This design was run with a modified .lib file in place of the original IHP SG13G2 PDK's. Gate delays, capacitances and power were changed (see the excerpt below), so these are not the results of the original IHP SG13G2. The PDK's .lef, .gds and wire RC files are unchanged.

## src/rtl/alu_secuenciador.sv

```systemverilog
// alu_secuenciador: operator-stepped sequencer for the lab ALU.
// One switch bank and one step button load operand A, operand B and the
// operation select. The ALU result and flags are then captured and held
// for display.
// Optional build macro ALU_SECUENCIADOR_ACUM_EN: leaving MUESTRA chains the
// held result into operand A and resumes at CARGA_B.
//
// Step semantics: every clean rising edge of boton yields one pulso. A pulso
// is consumed by the state it lands in (CARGA_A/B/OP, MUESTRA). EJECUTA and
// cancelar discard it. listo is high exactly while resultado/banderas hold a
// fresh result, i.e. while estado is MUESTRA.
module alu_secuenciador #(
    parameter int ANCHO     = 4,
    parameter int ANCHO_SEL = 3
) (
    input  logic                 clock,
    input  logic                 reset,
    input  logic [ANCHO-1:0]     dato_in,
    input  logic                 boton,
    input  logic                 cancelar,
    output logic [ANCHO-1:0]     op_a,
    output logic [ANCHO-1:0]     op_b,
    output logic [ANCHO_SEL-1:0] sel,
    input  logic [ANCHO-1:0]     alu_resultado,
    input  logic [3:0]           alu_banderas,
    output logic [ANCHO-1:0]     resultado,
    output logic [3:0]           banderas,
    output logic [2:0]           estado,
    output logic                 listo
);

    typedef enum logic [2:0] {
        CARGA_A  = 3'd0,
        CARGA_B  = 3'd1,
        CARGA_OP = 3'd2,
        EJECUTA  = 3'd3,
        MUESTRA  = 3'd4
    } estado_t;

    estado_t              est_q, est_d;
    logic                 s1, s2, s3;
    logic                 pulso;
    logic [ANCHO-1:0]     op_a_d, op_b_d, res_d;
    logic [ANCHO_SEL-1:0] sel_d;
    logic [3:0]           ban_d;
    logic                 listo_d;

    // Button synchronizer plus one extra flop for rising-edge detection.
    always_ff @(posedge clock or posedge reset) begin
        if (reset) begin
            s1 <= 1'b0;
            s2 <= 1'b0;
            s3 <= 1'b0;
        end else begin
            s1 <= boton;
            s2 <= s1;
            s3 <= s2;
        end
    end

    // A held button gives one pulse; release and re-press gives another.
    assign pulso  = s2 & ~s3;
    assign estado = est_q;

    // State and datapath registers; everything holds unless the FSM says otherwise.
    always_ff @(posedge clock or posedge reset) begin
        if (reset) begin
            est_q     <= CARGA_A;
            op_a      <= '0;
            op_b      <= '0;
            sel       <= '0;
            resultado <= '0;
            banderas  <= '0;
            listo     <= 1'b0;
        end else begin
            est_q     <= est_d;
            op_a      <= op_a_d;
            op_b      <= op_b_d;
            sel       <= sel_d;
            resultado <= res_d;
            banderas  <= ban_d;
            listo     <= listo_d;
        end
    end

    // Next-state and load decisions; cancelar overrides any coincident pulse.
    always_comb begin
        est_d   = est_q;
        op_a_d  = op_a;
        op_b_d  = op_b;
        sel_d   = sel;
        res_d   = resultado;
        ban_d   = banderas;
        listo_d = listo;
        if (cancelar) begin
            est_d   = CARGA_A;
            listo_d = 1'b0;
        end else begin
            case (est_q)
                CARGA_A: begin
                    if (pulso) begin
                        op_a_d = dato_in;
                        est_d  = CARGA_B;
                    end
                end
                CARGA_B: begin
                    if (pulso) begin
                        op_b_d = dato_in;
                        est_d  = CARGA_OP;
                    end
                end
                CARGA_OP: begin
                    if (pulso) begin
                        sel_d = dato_in[ANCHO_SEL-1:0];
                        est_d = EJECUTA;
                    end
                end
                EJECUTA: begin
                    // ALU inputs have been stable since the previous edge.
                    res_d   = alu_resultado;
                    ban_d   = alu_banderas;
                    listo_d = 1'b1;
                    est_d   = MUESTRA;
                end
                MUESTRA: begin
                    if (pulso) begin
                        listo_d = 1'b0;
`ifdef ALU_SECUENCIADOR_ACUM_EN
                        op_a_d  = resultado;
                        est_d   = CARGA_B;
`else
                        est_d   = CARGA_A;
`endif
                    end
                end
                default: begin
                    est_d   = CARGA_A;
                    listo_d = 1'b0;
                end
            endcase
        end
    end

endmodule

```

## config.mk

```make
export PLATFORM = ihp-sg13g2
export DESIGN_NAME = alu_secuenciador
export DESIGN_NICKNAME = d
export VERILOG_FILES = /design/src/rtl/alu_secuenciador.sv
export SDC_FILE = /design/constraint.sdc
export NUM_CORES = 1
export LEC_CHECK = 0
export ABC_CLOCK_PERIOD_IN_PS = 1430
export BUFFER_PORTS_ARGS = -buffer_cell sg13g2_buf_2
export CELL_PAD_IN_SITES_DETAIL_PLACEMENT = 0
export CELL_PAD_IN_SITES_GLOBAL_PLACEMENT = 2
export CORE_MARGIN = 18
export CORE_UTILIZATION = 34
export CTS_CLUSTER_DIAMETER = 120
export CTS_CLUSTER_SIZE = 7
export DETAILED_ROUTE_END_ITERATION = 8
export LIB_FILES = /design/modified/sg13g2_stdcell_typ_1p20V_25C.lib
export PLACE_DENSITY_LB_ADDON = 0.1
export REMOVE_ABC_BUFFERS = 1
export SETUP_SLACK_MARGIN = 0.02
export SYNTH_ARGS = -nofsm -noshare
export SYNTH_HDL_FRONTEND = slang
export SYNTH_SLANG_ARGS = --single-unit
```

## constraint.sdc

```tcl
create_clock -name clock -period 1.43 [get_ports clock]
set_clock_uncertainty 0.1 [all_clocks]
set_input_delay 0.0715 -clock clock [delete_from_list [all_inputs] [get_ports clock]]
set_output_delay 0.0715 -clock clock [all_outputs]
set_load 0.02 [all_outputs]
```

## ihp-sg13g2_excerpts/config.mk

```make
# From ihp-sg13g2/config.mk (excerpt)
# A value set with ?= is a default, which the design's own settings replace.
export DONT_USE_CELLS += \
sg13g2_lgcp_1 \
sg13g2_sighold \
sg13g2_slgcp_1 \
sg13g2_dfrbp_2
export IO_PLACER_V ?= Metal2
export IO_PLACER_H ?= Metal3
export CORE_MARGIN ?= 17.5
export PLACE_DENSITY ?= 0.65
export MIN_ROUTING_LAYER    ?= Metal2
export MAX_ROUTING_LAYER    ?= Metal5
```

## ihp-sg13g2_excerpts/tech.lef

```lef
# From ihp-sg13g2/lef/sg13g2_tech.lef (excerpt)
LAYER Metal2
  TYPE ROUTING ;
  DIRECTION VERTICAL ;
  PITCH 0.48 ;
  WIDTH 0.20 ;
END Metal2
LAYER Metal3
  TYPE ROUTING ;
  DIRECTION HORIZONTAL ;
  PITCH 0.42 ;
  WIDTH 0.20 ;
END Metal3
LAYER Metal4
  TYPE ROUTING ;
  DIRECTION VERTICAL ;
  PITCH 0.48 ;
  WIDTH 0.20 ;
END Metal4
LAYER Metal5
  TYPE ROUTING ;
  DIRECTION HORIZONTAL ;
  PITCH 0.42 ;
  WIDTH 0.20 ;
END Metal5
# From ihp-sg13g2/lef/sg13g2_stdcell.lef (excerpt)
SITE CoreSite
  CLASS CORE ;
  SIZE 0.48 BY 3.78 ;
END CoreSite
```

## ihp-sg13g2_excerpts/setRC.tcl

```tcl
# From ihp-sg13g2/setRC.tcl (excerpt)
# kohm/um and pF/um, for estimates until the routed wires are extracted.
set_layer_rc -layer Metal2 -resistance 2.53519E-03 -capacitance 1.69121E-04
set_layer_rc -layer Metal3 -resistance 1.54329E-03 -capacitance 1.82832E-04
set_layer_rc -layer Metal4 -resistance 6.31424E-04 -capacitance 1.66454E-04
set_layer_rc -layer Metal5 -resistance 6.84051E-04 -capacitance 8.57431E-05
set_wire_rc -signal -resistance 2.07259E-03 -capacitance 1.73072E-04
set_wire_rc -clock -resistance 2.48603E-03 -capacitance 1.44812E-04
```

## ihp-sg13g2_excerpts/modified/cells.lib

```liberty
/* modified .lib: these are not the original PDK's values */
/* An excerpt, not the whole library; the values are the modified ones that the flow read. Cells:
   for some kinds of gate, the type with the most instances after synthesis of run 1. It also covers
   part of the worst setup path after synthesis of run 1. Some of that path's arcs have their delay
   table, with only the index points near the path's slews and loads. Where several tables fit an
   arc's edges, the slowest sets its delay; tables that set no delay on this path are left out.
   Further tables are examples, with their first few index points only. Other cells, attributes and
   tables are omitted. */
/* /design/modified/sg13g2_stdcell_typ_1p20V_25C.lib (modified) */
library (sg13g2_stdcell_typ_1p20V_25C) {
  delay_model : table_lookup;
  capacitive_load_unit (1,pf);
  leakage_power_unit : "1pW";
  time_unit : "1ns";
  voltage_unit : "1V";
  nom_voltage : 1.2;
  power_lut_template (POWER_7x7ds1) {
    variable_1 : input_transition_time;
    variable_2 : total_output_net_capacitance;
  }
  lu_table_template (TIMING_DELAY_7x7ds1) {
    variable_1 : input_net_transition;
    variable_2 : total_output_net_capacitance;
  }
  power_lut_template (passive_POWER_7x1ds1) {
    variable_1 : input_transition_time;
  }
  cell (sg13g2_a21oi_1) {
    area : 9.072;
    cell_leakage_power : 199.19;
    pin (Y) {
      direction : "output";
      function : "!((A1*A2)+B1)";
      timing () {
        related_pin : "A1";
        timing_sense : negative_unate;
        timing_type : combinational;
        cell_rise (TIMING_DELAY_7x7ds1) {
          index_1 ("0.0186, 0.0966, 0.174");
          index_2 ("0.001, 0.0234, 0.039");
          values ( \
            "0.0572304, 0.218018, 0.327858", \
            "0.0886303, 0.257618, 0.367975", \
            "0.105819, 0.290911, 0.402673" \
          );
        }
      }
    }
    pin (A1) {
      direction : "input";
      capacitance : 0.00259197;
      rise_capacitance : 0.00256789;
      fall_capacitance : 0.00261605;
    }
    pin (A2) {
      direction : "input";
      capacitance : 0.00262256;
      rise_capacitance : 0.00266241;
      fall_capacitance : 0.00258272;
    }
    pin (B1) {
      direction : "input";
      capacitance : 0.00247533;
      rise_capacitance : 0.00253597;
      fall_capacitance : 0.0024147;
    }
  }
  cell (sg13g2_and2_1) {
    area : 9.072;
    cell_leakage_power : 268.34;
    pin (X) {
      direction : "output";
      function : "(A*B)";
      timing () {
        related_pin : "A";
        timing_sense : positive_unate;
        timing_type : combinational;
        cell_rise (TIMING_DELAY_7x7ds1) {
          index_1 ("0.0186, 0.0966");
          index_2 ("0.001, 0.0234");
          values ( \
            "0.0835348, 0.170203", \
            "0.124094, 0.211989" \
          );
        }
      }
    }
    pin (A) {
      direction : "input";
      capacitance : 0.00183064;
      rise_capacitance : 0.00183195;
      fall_capacitance : 0.00182933;
    }
    pin (B) {
      direction : "input";
      capacitance : 0.00182601;
      rise_capacitance : 0.00186444;
      fall_capacitance : 0.00178757;
    }
  }
  cell (sg13g2_dfrbpq_1) {
    area : 48.9888;
    cell_leakage_power : 689.197;
    pin (Q) {
      direction : "output";
      function : "IQ";
      timing () {
        related_pin : "CLK";
        timing_sense : non_unate;
        timing_type : rising_edge;
        cell_rise (TIMING_DELAY_7x7ds1) {
          index_1 ("0.0186, 0.0966, 0.174");
          index_2 ("0.001, 0.0234, 0.039");
          values ( \
            "0.162564, 0.230418, 0.275467", \
            "0.201638, 0.27009, 0.315259", \
            "0.228334, 0.29666, 0.341818" \
          );
        }
      }
    }
    pin (CLK) {
      direction : "input";
      capacitance : 0.00191108;
      rise_capacitance : 0.00204885;
      fall_capacitance : 0.00175034;
      internal_power () {
        rise_power (passive_POWER_7x1ds1) {
          index_1 ("0.0186, 0.0966");
          values ( \
            "0.0079537, 0.00767556" \
          );
        }
      }
    }
    pin (D) {
      direction : "input";
      capacitance : 0.000979538;
      rise_capacitance : 0.000972576;
      fall_capacitance : 0.000986507;
    }
    pin (RESET_B) {
      direction : "input";
      capacitance : 0.0035098;
      rise_capacitance : 0.00351665;
      fall_capacitance : 0.00350408;
    }
    ff (IQ,IQN) {
      clear : "RESET_B'";
      clocked_on : "CLK";
      next_state : "D";
    }
  }
  cell (sg13g2_inv_1) {
    area : 5.4432;
    cell_leakage_power : 89.4645;
    pin (Y) {
      direction : "output";
      function : "!(A)";
      timing () {
        related_pin : "A";
        timing_sense : negative_unate;
        timing_type : combinational;
        cell_rise (TIMING_DELAY_7x7ds1) {
          index_1 ("0.0186, 0.0966, 0.174");
          index_2 ("0.001, 0.0234, 0.039");
          values ( \
            "0.0172743, 0.0713134, 0.107635", \
            "0.0334601, 0.106998, 0.144767", \
            "0.0415458, 0.135265, 0.177439" \
          );
        }
      }
    }
    pin (A) {
      direction : "input";
      capacitance : 0.00192119;
      rise_capacitance : 0.00195586;
      fall_capacitance : 0.00188653;
    }
  }
  cell (sg13g2_mux2_1) {
    area : 18.144;
    cell_leakage_power : 450.8;
    pin (X) {
      direction : "output";
      function : "(!S*A0)+(S*A1)";
      timing () {
        related_pin : "S";
        timing_sense : negative_unate;
        timing_type : combinational;
        when : "(A0 * !A1)";
        cell_fall (TIMING_DELAY_7x7ds1) {
          index_1 ("0.0966, 0.174, 0.3294, 0.6408");
          index_2 ("0.001, 0.0234");
          values ( \
            "0.173712, 0.240377", \
            "0.195199, 0.261745", \
            "0.22602, 0.292661", \
            "0.271101, 0.337766" \
          );
        }
      }
      internal_power () {
        related_pin : "S";
        rise_power (POWER_7x7ds1) {
          index_1 ("0.0186, 0.0966");
          index_2 ("0.001, 0.0234");
          values ( \
            "0.00962138, 0.0100248", \
            "0.00952456, 0.00990753" \
          );
        }
      }
    }
    pin (A0) {
      direction : "input";
      capacitance : 0.00216883;
      rise_capacitance : 0.00220195;
      fall_capacitance : 0.0021357;
    }
    pin (A1) {
      direction : "input";
      capacitance : 0.00225;
      rise_capacitance : 0.00228298;
      fall_capacitance : 0.00221701;
    }
    pin (S) {
      direction : "input";
      capacitance : 0.00393924;
      rise_capacitance : 0.00397534;
      fall_capacitance : 0.00390314;
    }
  }
  cell (sg13g2_nand2_1) {
    area : 7.2576;
    pin (Y) {
      direction : "output";
      function : "!(A*B)";
      timing () {
        related_pin : "B";
        timing_sense : negative_unate;
        timing_type : combinational;
        cell_fall (TIMING_DELAY_7x7ds1) {
          index_1 ("0.0966, 0.174");
          index_2 ("0.001, 0.0234, 0.039");
          values ( \
            "0.0871538, 0.240988, 0.335111", \
            "0.107998, 0.286684, 0.385443" \
          );
        }
      }
    }
    pin (A) {
      direction : "input";
      capacitance : 0.00271277;
      rise_capacitance : 0.00275198;
      fall_capacitance : 0.00267357;
    }
    pin (B) {
      direction : "input";
      capacitance : 0.00279943;
      rise_capacitance : 0.00291027;
      fall_capacitance : 0.00268859;
    }
  }
  cell (sg13g2_nand3_1) {
    area : 9.072;
    cell_leakage_power : 197.909;
    pin (Y) {
      direction : "output";
      function : "!(A*B*C)";
      internal_power () {
        related_pin : "C";
        rise_power (POWER_7x7ds1) {
          index_1 ("0.0186, 0.0966, 0.174");
          index_2 ("0.001, 0.0234");
          values ( \
            "0.00209553, 0.00210615", \
            "0.00190636, 0.00201109", \
            "0.00195972, 0.00196083" \
          );
        }
      }
    }
    pin (A) {
      direction : "input";
      capacitance : 0.00270698;
      rise_capacitance : 0.0027408;
      fall_capacitance : 0.00267317;
    }
    pin (B) {
      direction : "input";
      capacitance : 0.00282892;
      rise_capacitance : 0.00292802;
      fall_capacitance : 0.00272983;
    }
    pin (C) {
      direction : "input";
      capacitance : 0.00280042;
      rise_capacitance : 0.00291423;
      fall_capacitance : 0.0026866;
    }
  }
  cell (sg13g2_nor2b_2) {
    area : 12.7008;
    cell_leakage_power : 453.394;
    pin (Y) {
      direction : "output";
      function : "!(A+!B_N)";
    }
    pin (A) {
      direction : "input";
      capacitance : 0.00538807;
      rise_capacitance : 0.00553658;
      fall_capacitance : 0.00523956;
    }
    pin (B_N) {
      direction : "input";
      capacitance : 0.00254645;
      rise_capacitance : 0.00258877;
      fall_capacitance : 0.00250412;
    }
  }
  cell (sg13g2_nor3_2) {
    area : 16.3296;
    pin (Y) {
      direction : "output";
      function : "!(A+B+C)";
      timing () {
        related_pin : "C";
        timing_sense : negative_unate;
        timing_type : combinational;
        cell_rise (TIMING_DELAY_7x7ds1) {
          index_1 ("0.0966, 0.174");
          index_2 ("0.001, 0.0468, 0.078");
          values ( \
            "0.0799565, 0.325265, 0.483907", \
            "0.0963598, 0.360465, 0.519042" \
          );
        }
      }
    }
    pin (A) {
      direction : "input";
      capacitance : 0.00547171;
      rise_capacitance : 0.00540921;
      fall_capacitance : 0.0055342;
    }
    pin (B) {
      direction : "input";
      capacitance : 0.00546421;
      rise_capacitance : 0.00546264;
      fall_capacitance : 0.00546577;
    }
    pin (C) {
      direction : "input";
      capacitance : 0.00529326;
      rise_capacitance : 0.00545599;
      fall_capacitance : 0.00513051;
    }
  }
  cell (sg13g2_or2_1) {
    area : 9.072;
    cell_leakage_power : 283.791;
    pin (X) {
      direction : "output";
      function : "(A+B)";
      timing () {
        related_pin : "A";
        timing_sense : positive_unate;
        timing_type : combinational;
        cell_rise (TIMING_DELAY_7x7ds1) {
          index_1 ("0.0186, 0.0966");
          index_2 ("0.001, 0.0234");
          values ( \
            "0.065949, 0.143139", \
            "0.109431, 0.187233" \
          );
        }
      }
    }
    pin (A) {
      direction : "input";
      capacitance : 0.00241938;
      rise_capacitance : 0.00241011;
      fall_capacitance : 0.00242863;
    }
    pin (B) {
      direction : "input";
      capacitance : 0.00225118;
      rise_capacitance : 0.00230198;
      fall_capacitance : 0.00220036;
    }
  }
}
```

(results with the modified .lib)
==> The excerpt's cells in the synthesized netlist of run 1 <==
{ "synth_cells_by_type": {"columns": ["lib_cell", "count", "area_um2"], "rows": [
  ["dfrbpq_1", 26, 1273.7],
  ["mux2_1", 20, 362.9],
  ["nand3_1", 5, 45.4],
  ["a21oi_1", 4, 36.3],
  ["nor2b_2", 2, 25.4],
  ["or2_1", 2, 18.1],
  ["inv_1", 2, 10.9],
  ["nor3_2", 1, 16.3],
  ["and2_1", 1, 9.1],
  ["nand2_1", 1, 7.3],
  ["types not in the excerpt (3)", 5, 49.0],
  ["all cells", 69, 1854.3]
]} }

==> Cell delays on the worst setup path before layout of run 1 <==
OpenSTA, ideal clock, no wires.
{ "synth_path_start": {"kind": "reg-to-reg", "launch_clock_arrival_ns": 0.0000} }
{ "synth_path_arcs": {"columns": ["lib_cell", "pins", "edges", "input_transition_ns", "output_load_pF", "arc_delay_ns"], "rows": [
  ["dfrbpq_1", "CLK to Q", "rise to rise", 0.0000, 0.0388, 0.2653],
  ["nand2_1", "B to Y", "rise to fall", 0.1712, 0.0073, 0.1575],
  ["nor3_2", "C to Y", "fall to rise", 0.1149, 0.0318, 0.2518],
  ["mux2_1", "S to X", "rise to fall", 0.2724, 0.0010, 0.2147]
]} }
{ "synth_path_end": {"arrival_time_ns": 0.8892, "required_ns": 1.2034, "setup_slack_ns": 0.3142} }

(results with the modified .lib)
==> results of run 1 <==
==> per-layer routing <==
layer	up-vias	wire (um)
Metal3	0	1540
Metal5	-	0
Metal4	0	0
Metal2	321	1850
Metal1	393	-
==> Yosys cell counts <==
library cell     count  area share
sg13g2_dfrbpq_1     26        0.69
sg13g2_mux2_1       20        0.20
sg13g2_nand3_1       5       0.024
sg13g2_a21oi_1       4       0.020
sg13g2_inv_1         2      0.0059
sg13g2_nor2_2        2       0.012
sg13g2_nor2b_1       2      0.0098
sg13g2_nor2b_2       2       0.014
sg13g2_or2_1         2      0.0098
sg13g2_and2_1        1      0.0049
sg13g2_nand2_1       1      0.0039
sg13g2_nand2b_1      1      0.0049
sg13g2_nor3_2        1      0.0088
==> path summary, 6_finish.rpt <==
| kind | start | endpoint | slack [ns] |
|---|---|---|---|
| worst min-delay path | dato_in[2] | sel[2]$_DFFE_PP0P_ | 0.009 |
| worst max register to register | estado[1]$_DFFE_PP0P_ | sel[0]$_DFFE_PP0P_ | 0.32 |
| max in group asynchronous | reset | op_b[0]$_DFFE_PP0P_ | 0.84 |
| worst min register to register | s1$_DFF_PP0_ | s2$_DFF_PP0_ | 0.10 |
| min in group asynchronous | reset | s3$_DFF_PP0_ | 0.05 |
| worst max-delay path | estado[1]$_DFFE_PP0P_ | sel[0]$_DFFE_PP0P_ | 0.32 |
==> flip-flops by register name, indices dropped and copies added, names as in the netlist <==
| name | cells |
|---|---|
| estado | 3 |
| sel | 3 |
| op_b | 4 |
| s3 | 1 |
| op_a | 4 |
| s2 | 1 |
| s1 | 1 |
| listo | 1 |
| resultado | 4 |
| banderas | 4 |
==> critical path: stages, from the launching register on <==
cell and delay, ns:
sg13g2_dfrbpq_1 0.25, sg13g2_nor2b_1 0.18, sg13g2_nand3_1 0.28, sg13g2_mux2_1 0.19
==> layout make-up <==
class | count | share of cell area
Timing Repair Buffer | 57 | 0.234
Clock inverter | 2 | 0.00430
Sequential cell | 26 | 0.504
Inverter | 2 | 0.00430
Clock buffer | 5 | 0.0287
Multi-Input combinational cell | 41 | 0.225
==> per-stage QoR <==
| step | instances | setup slack, ns | util |
|---|---|---|---|
| after floorplan | 69 | 0.314 | - |
| after global placement | 114 | 0.321 | 0.427 |
| after detailed placement | 114 | 0.311 | 0.427 |
| after CTS | 132 | 0.310 | 0.476 |
| after global routing | 133 | 0.191 | 0.480 |
| final | 133 | 0.316 | 0.480 |
==> where the power goes <==
part	internal [mW]	switching, mW
Combinational	0.120	0.111
Sequential	0.800	0.0283
Clock	0.110	0.118
==> cell families after synthesis <==
group                  after synthesis
multiplexers                        20
flip-flops                          26
AO/OA/AOI/OAI                        4
AND/OR/NAND/NOR                     17
buffers and inverters                2
==> what timing repair did <==
item / CTS / global route
hold endpoints to repair: 12 / 1
hold buffers: 11 / 1
setup endpoints to repair: 0 / 0
==> flow_results.xml, run 1 <==
<?xml version="1.0" encoding="UTF-8"?>
<metrics>
  <group name="run_status">
    <metric name="status" unit="">finished clean</metric>
  </group>
  <group name="floorplan">
    <metric name="number_of_top_level_pins" unit="">39</metric>
    <metric name="tap_cell_count" unit="">0</metric>
    <metric name="die_area" unit="um2">12100</metric>
    <metric name="core" unit="um2">5270</metric>
    <metric name="die_w" unit="um">110</metric>
    <metric name="start_util" unit="">0.352</metric>
    <metric name="die-height" unit="um">110</metric>
    <metric name="placementRows" unit="">19</metric>
  </group>
  <group name="grt">
    <metric name="first_global_vias" unit="">839</metric>
    <metric name="grt_util_metal4" unit="">0</metric>
    <metric name="metal3_usage" unit="">0.0654</metric>
    <metric name="metal2_usage" unit="">0.111</metric>
    <metric name="global_route.overflow_total" unit="">0</metric>
    <metric name="grt_max_degree" unit="">9</metric>
    <metric name="busiest_layer" unit="">Metal2</metric>
    <metric name="grt_first_pass_wirelength" unit="um">5320</metric>
    <metric name="antenna_found_initial" unit="">0</metric>
    <metric name="global_route.usage.total" unit="">0.0425</metric>
  </group>
  <group name="routing">
    <metric name="drt_pre_antenna_iters" unit="">2</metric>
    <metric name="drt-wirelength-per-cell" unit="um">25.5</metric>
    <metric name="antenna_violating_nets_post_route" unit="">0</metric>
    <metric name="drc_errors" unit="">0</metric>
    <metric name="drt_iter0_drc" unit="">18</metric>
    <metric name="route.vias.total" unit="">714</metric>
    <metric name="wirelength_routed" unit="um">3400</metric>
    <metric name="detail_route.vias_per_cell" unit="">5.37</metric>
  </group>
  <group name="place">
    <metric name="buffer_ports.inserted" unit="">38</metric>
    <metric name="gp_congestion" unit="">0.519</metric>
    <metric name="placement.cell_area" unit="um2">2250</metric>
    <metric name="detailed_place_hpwl" unit="um">2660</metric>
  </group>
  <group name="timing">
    <metric name="finalMaxSlewViolations" unit="">0</metric>
    <metric name="grt_setup_unrepaired" unit="">no</metric>
    <metric name="fmax" unit="GHz">0.898</metric>
    <metric name="hold_slack" unit="ns">0.00888</metric>
    <metric name="worst_slew_pin_slew" unit="ns">0.253</metric>
    <metric name="finalSetupViolations" unit="">0</metric>
    <metric name="setup_total_negative_slack" unit="ns">0</metric>
    <metric name="maxSlewHeadroom" unit="">0.899</metric>
    <metric name="final_period_minus_worst_setup_slack" unit="ns">1.11</metric>
    <metric name="final_min_period_over_clock_period" unit="">0.779</metric>
    <metric name="number_of_max_fanout_violations_in_the_final_report" unit="">0</metric>
    <metric name="hold_violations" unit="">0</metric>
  </group>
  <group name="clock_tree">
    <metric name="cts_made_buffers" unit="">5</metric>
    <metric name="worstSkewPairLatency" unit="ns">0.16</metric>
    <metric name="cts_tree" unit="">built</metric>
    <metric name="ctsHtreeMaxLevel" unit="">2</metric>
    <metric name="path_clk_slew" unit="ns">0.04</metric>
    <metric name="clkSinkCount" unit="">26</metric>
    <metric name="cts_max_path_buffers" unit="">2</metric>
    <metric name="cts_root_buffer" unit="">sg13g2_buf_4</metric>
    <metric name="cts.repair_timing.setup_buffer_count" unit="">0</metric>
    <metric name="cts-resized-gates" unit="">0</metric>
  </group>
  <group name="synth">
    <metric name="synth_simple_gate_area_share" unit="">0.0920</metric>
    <metric name="dominant_combinational_cell_family_by_area_after_synthesis" unit="">multiplexers</metric>
    <metric name="post_synth_num_cell_types" unit="">13</metric>
    <metric name="muxShareOfSynthArea" unit="">0.196</metric>
    <metric name="synth-compound-area-share" unit="">0.0196</metric>
    <metric name="synthXorXnorAreaFrac" unit="">0</metric>
    <metric name="syn_area" unit="um2">1850</metric>
    <metric name="ys_ff_latch" unit="">26</metric>
    <metric name="synth_sequential_area_ratio" unit="">0.687</metric>
    <metric name="synthesis.area_per_instance" unit="um2">26.9</metric>
    <metric name="ys_warn_count" unit="">1</metric>
    <metric name="synth_cells" unit="">69</metric>
  </group>
  <group name="finish">
    <metric name="design_area" unit="um2">2530</metric>
    <metric name="antenna_cells" unit="">0</metric>
    <metric name="regArea" unit="um2">1270</metric>
    <metric name="final_layout_size_suffix_gt1_frac" unit="">0.361</metric>
    <metric name="multi_input_area" unit="um2">570</metric>
    <metric name="mostFrequentLayoutCells" unit="">38 x sg13g2_buf_2, 26 x sg13g2_dfrbpq_1, 20 x sg13g2_mux2_1, 12 x sg13g2_dlygate4sd3_1, 7 x sg13g2_buf_1</metric>
    <metric name="layout.filler_cells" unit="">311</metric>
    <metric name="syn2layout_area_growth" unit="%">36.4</metric>
    <metric name="most_frequent_standard_cell_in_the_layout_excluding_fill_and_tap_cells" unit="">sg13g2_buf_2</metric>
    <metric name="final_nets" unit="">149</metric>
  </group>
  <group name="worst_setup_path">
    <metric name="worst-endpoint-required" unit="ns">1.37</metric>
    <metric name="type_of_origin_of_the_critical_path" unit="">register</metric>
    <metric name="reg2regPathDepth" unit="">3</metric>
    <metric name="crit_fanout" unit="">6</metric>
    <metric name="critical_path_arrival" unit="ns">1.05</metric>
    <metric name="worstSetupPathType" unit="">reg2reg</metric>
    <metric name="worst_setup_path_end_kind" unit="">register</metric>
  </group>
  <group name="pwr">
    <metric name="p_leak" unit="nW">369</metric>
    <metric name="overall_power" unit="mW">1.29</metric>
    <metric name="cell_pwr_density" unit="nW/um2">509</metric>
    <metric name="vdd_ir_drop_max" unit="V">0.00582</metric>
  </group>
  <group name="flow_run">
    <metric name="drv_cap" unit="">0</metric>
  </group>
  <group name="min_path">
    <metric name="hold_crit_depth" unit="">2</metric>
    <metric name="hold_class" unit="">in2reg</metric>
  </group>
</metrics>
No activity file was read; power rests on OpenSTA's default activity.
==> run 2, diff against run 1 <==
--- a/config.mk
+++ b/config.mk
@@ -5,12 +5,12 @@
 export SDC_FILE = /design/constraint.sdc
 export NUM_CORES = 1
 export LEC_CHECK = 0
-export ABC_CLOCK_PERIOD_IN_PS = 1430
+export ABC_CLOCK_PERIOD_IN_PS = 1000
 export BUFFER_PORTS_ARGS = -buffer_cell sg13g2_buf_2
 export CELL_PAD_IN_SITES_DETAIL_PLACEMENT = 0
 export CELL_PAD_IN_SITES_GLOBAL_PLACEMENT = 2
 export CORE_MARGIN = 18
-export CORE_UTILIZATION = 34
+export CORE_UTILIZATION = 31
 export CTS_CLUSTER_DIAMETER = 120
 export CTS_CLUSTER_SIZE = 7
 export DETAILED_ROUTE_END_ITERATION = 8
==> constraint.sdc (replaced) <==
create_clock -name clock -period 1 [get_ports clock]
set_clock_uncertainty 0.1 [all_clocks]
set_input_delay 0.05 -clock clock [delete_from_list [all_inputs] [get_ports clock]]
set_output_delay 0.05 -clock clock [all_outputs]
set_load 0.02 [all_outputs]
(results with the modified .lib)
==> run 2 against run 1 <==
Cell count rose by 11%. Utilization fell by 1.4 points. Global-route usage fell by 0.28 points. Clock power rose by 43%. Sequential share of layout area fell by 3.1 points. First-iteration DRC count rose by 50%. Power rose by 45%. Clock-buffer cell count did not move. Design area rose by 7.0%. Critical path type unchanged. Largest cell class unchanged.
==> flow_results.xml, run 2 (synthesized netlist as in run 1, its figures left out) <==
<?xml version="1.0" encoding="UTF-8"?>
<metrics>
  <group name="clock_tree">
    <metric name="cts_root_buffer" unit="">sg13g2_buf_4</metric>
    <metric name="cts_tree" unit="">built</metric>
    <metric name="cts_max_path_buffers" unit="">2</metric>
    <metric name="worstSkewPairLatency" unit="ns">0.16</metric>
    <metric name="clkSinkCount" unit="">26</metric>
    <metric name="ctsHtreeMaxLevel" unit="">2</metric>
    <metric name="cts_made_buffers" unit="">5</metric>
    <metric name="path_clk_slew" unit="ns">0.04</metric>
  </group>
  <group name="timing">
    <metric name="hold_violations" unit="">0</metric>
    <metric name="fmax" unit="GHz">1.03</metric>
    <metric name="number_of_max_fanout_violations_in_the_final_report" unit="">0</metric>
    <metric name="finalMaxSlewViolations" unit="">0</metric>
    <metric name="finalSetupViolations" unit="">0</metric>
    <metric name="worst_slew_pin_slew" unit="ns">0.141</metric>
    <metric name="grt_setup_unrepaired" unit="">yes</metric>
    <metric name="maxSlewHeadroom" unit="">0.944</metric>
    <metric name="final_min_period_over_clock_period" unit="">0.968</metric>
    <metric name="final_period_minus_worst_setup_slack" unit="ns">0.968</metric>
  </group>
  <group name="routing">
    <metric name="drt_iter0_drc" unit="">27</metric>
    <metric name="drc_errors" unit="">0</metric>
    <metric name="wirelength_routed" unit="um">3370</metric>
    <metric name="antenna_violating_nets_post_route" unit="">0</metric>
    <metric name="detail_route.vias_per_cell" unit="">5.06</metric>
    <metric name="drt-wirelength-per-cell" unit="um">22.8</metric>
    <metric name="route.vias.total" unit="">749</metric>
    <metric name="drt_pre_antenna_iters" unit="">4</metric>
  </group>
  <group name="grt">
    <metric name="antenna_found_initial" unit="">0</metric>
    <metric name="global_route.usage.total" unit="">0.0397</metric>
    <metric name="grt_max_degree" unit="">9</metric>
    <metric name="grt_first_pass_wirelength" unit="um">5340</metric>
    <metric name="first_global_vias" unit="">840</metric>
    <metric name="global_route.overflow_total" unit="">0</metric>
  </group>
  <group name="flow_run">
    <metric name="drv_cap" unit="">0</metric>
  </group>
  <group name="worst_setup_path">
    <metric name="timing.critical_path.mode_cell" unit="">sg13g2_buf_2</metric>
    <metric name="crit_buf_inv" unit="">2</metric>
    <metric name="r2r_setup_slack" unit="ns">0.03</metric>
    <metric name="critical_path_arrival" unit="ns">0.91</metric>
    <metric name="worstPathCellList" unit="">nor2b_2, buf_2, nand3_1, buf_2, mux2_1</metric>
    <metric name="worst-endpoint-required" unit="ns">0.94</metric>
    <metric name="crit_fanout" unit="">4</metric>
    <metric name="cp_slowest_cell" unit="">sg13g2_dfrbpq_2</metric>
    <metric name="critical-path-max-stage-delay" unit="ns">0.20</metric>
    <metric name="type_of_origin_of_the_critical_path" unit="">register</metric>
    <metric name="worst_setup_path_end_kind" unit="">register</metric>
    <metric name="cpLargestDelayFamily" unit="">simple AND/OR/NAND/NOR gates</metric>
    <metric name="worstSetupPathType" unit="">reg2reg</metric>
  </group>
  <group name="finish">
    <metric name="antenna_cells" unit="">0</metric>
    <metric name="syn2layout_area_growth" unit="%">45.9</metric>
    <metric name="multi_input_area" unit="um2">573</metric>
    <metric name="final_layout_size_suffix_gt1_frac" unit="">0.392</metric>
    <metric name="final_nets" unit="">164</metric>
    <metric name="mostFrequentLayoutCells" unit="">43 x sg13g2_buf_2, 24 x sg13g2_dfrbpq_1, 20 x sg13g2_mux2_1, 14 x sg13g2_dlygate4sd3_1, 13 x sg13g2_buf_1</metric>
    <metric name="layout.filler_cells" unit="">344</metric>
    <metric name="layout.cells.non_filler" unit="">148</metric>
    <metric name="final_core_util" unit="">0.466</metric>
    <metric name="regArea" unit="um2">1280</metric>
    <metric name="most_frequent_standard_cell_in_the_layout_excluding_fill_and_tap_cells" unit="">sg13g2_buf_2</metric>
  </group>
  <group name="place">
    <metric name="detailed_place_hpwl" unit="um">2610</metric>
    <metric name="gp_congestion" unit="">0.524</metric>
    <metric name="buffer_ports.inserted" unit="">38</metric>
    <metric name="instance_count_after_placement_with_tap_cells_included" unit="">121</metric>
  </group>
  <group name="floorplan">
    <metric name="die_area" unit="um2">12800</metric>
    <metric name="placementRows" unit="">20</metric>
    <metric name="start_util" unit="">0.319</metric>
    <metric name="tap_cell_count" unit="">0</metric>
    <metric name="die_w" unit="um">113</metric>
    <metric name="number_of_top_level_pins" unit="">39</metric>
    <metric name="core" unit="um2">5810</metric>
    <metric name="die-height" unit="um">113</metric>
  </group>
  <group name="min_path">
    <metric name="hold_class" unit="">in2async</metric>
  </group>
  <group name="pwr">
    <metric name="cell_pwr_density" unit="nW/um2">689</metric>
    <metric name="p_leak" unit="nW">418</metric>
    <metric name="vdd_ir_drop_max" unit="V">0.00359</metric>
  </group>
  <group name="run_status">
    <metric name="status" unit="">finished clean</metric>
  </group>
</metrics>
==> run 2: cell count changes in the layout (fill, tap and decap cells not counted), sizes merged <==
cell and delta:
buf +13, dlygate4sd3 +2
==> run 2: repair_timing <==
action / in CTS / in global routing
endpoints found under the setup margin: 5 / 21
hold endpoints to repair: 22 / 0
pin swaps: 2 / 5
setup buffers: 1 / 5
gates resized for setup: 4 / 7
hold buffers: 14 / 0
==> run 2: where the power goes <==
group / total (mW) / internal [mW] / switching [mW]
combinational: 0.352 / 0.189 / 0.163
sequential: 1.18 / 1.15 / 0.0386
clock: 0.327 / 0.157 / 0.170
==> run 2: metrics by stage <==
stage	total power [mW]	worst slack, ns	area [um2]	hold slack [ns]	setup TNS [ns]
6_report	1.86	0.0322	2710	0.0320	0
5_1_grt	1.98	-0.0243	2710	0.0253	-0.204
4_1_cts	1.88	0.0153	2630	0.0231	0
3_5_place_dp	1.52	0.0151	2300	0.0357	0
3_3_place_gp	1.52	0.0184	2300	0.0353	0
2_1_floorplan	1.37	-0.116	1850	-0.0165	-1.57
==> run 2: final timing paths <==
path,to,cells after the start,from
hold / removal,op_b[1]$_DFFE_PP0P_,2,reset
setup / recovery,op_b[0]$_DFFE_PP0P_,5,s2$_DFF_PP0_
setup reg to reg,op_b[0]$_DFFE_PP0P_,5,s2$_DFF_PP0_
max in group asynchronous,resultado[0]$_DFFE_PP0P_,3,reset
hold reg to reg,s2$_DFF_PP0_,0,s1$_DFF_PP0_
min in group clock,estado[1]$_DFFE_PP0P_,3,cancelar
==> run 2: area by class of cell <==
| cell class | instances | area share |
|---|---|---|
| inverter | 2 | 0.00402 |
| clock inverter | 2 | 0.00402 |
| timing repair buffer | 72 | 0.281 |
| multi-input combinational | 41 | 0.212 |
| clock buffer | 5 | 0.0268 |
| sequential | 26 | 0.472 |
==> run 2: worst reg2reg max path: stages, from the launching register on <==
cell             delay, ns
sg13g2_dfrbpq_2       0.20
sg13g2_nor2b_2        0.13
sg13g2_buf_2          0.08
sg13g2_nand3_1        0.09
sg13g2_buf_2          0.11
sg13g2_mux2_1         0.14
==> run 2: routing by layer <==
metal	vias up	track usage	routed length, um
Metal5	-	0	0
Metal4	0	0	19
Metal3	2	0.0671	1570
Metal2	327	0.0950	1780
Metal1	420	-	-
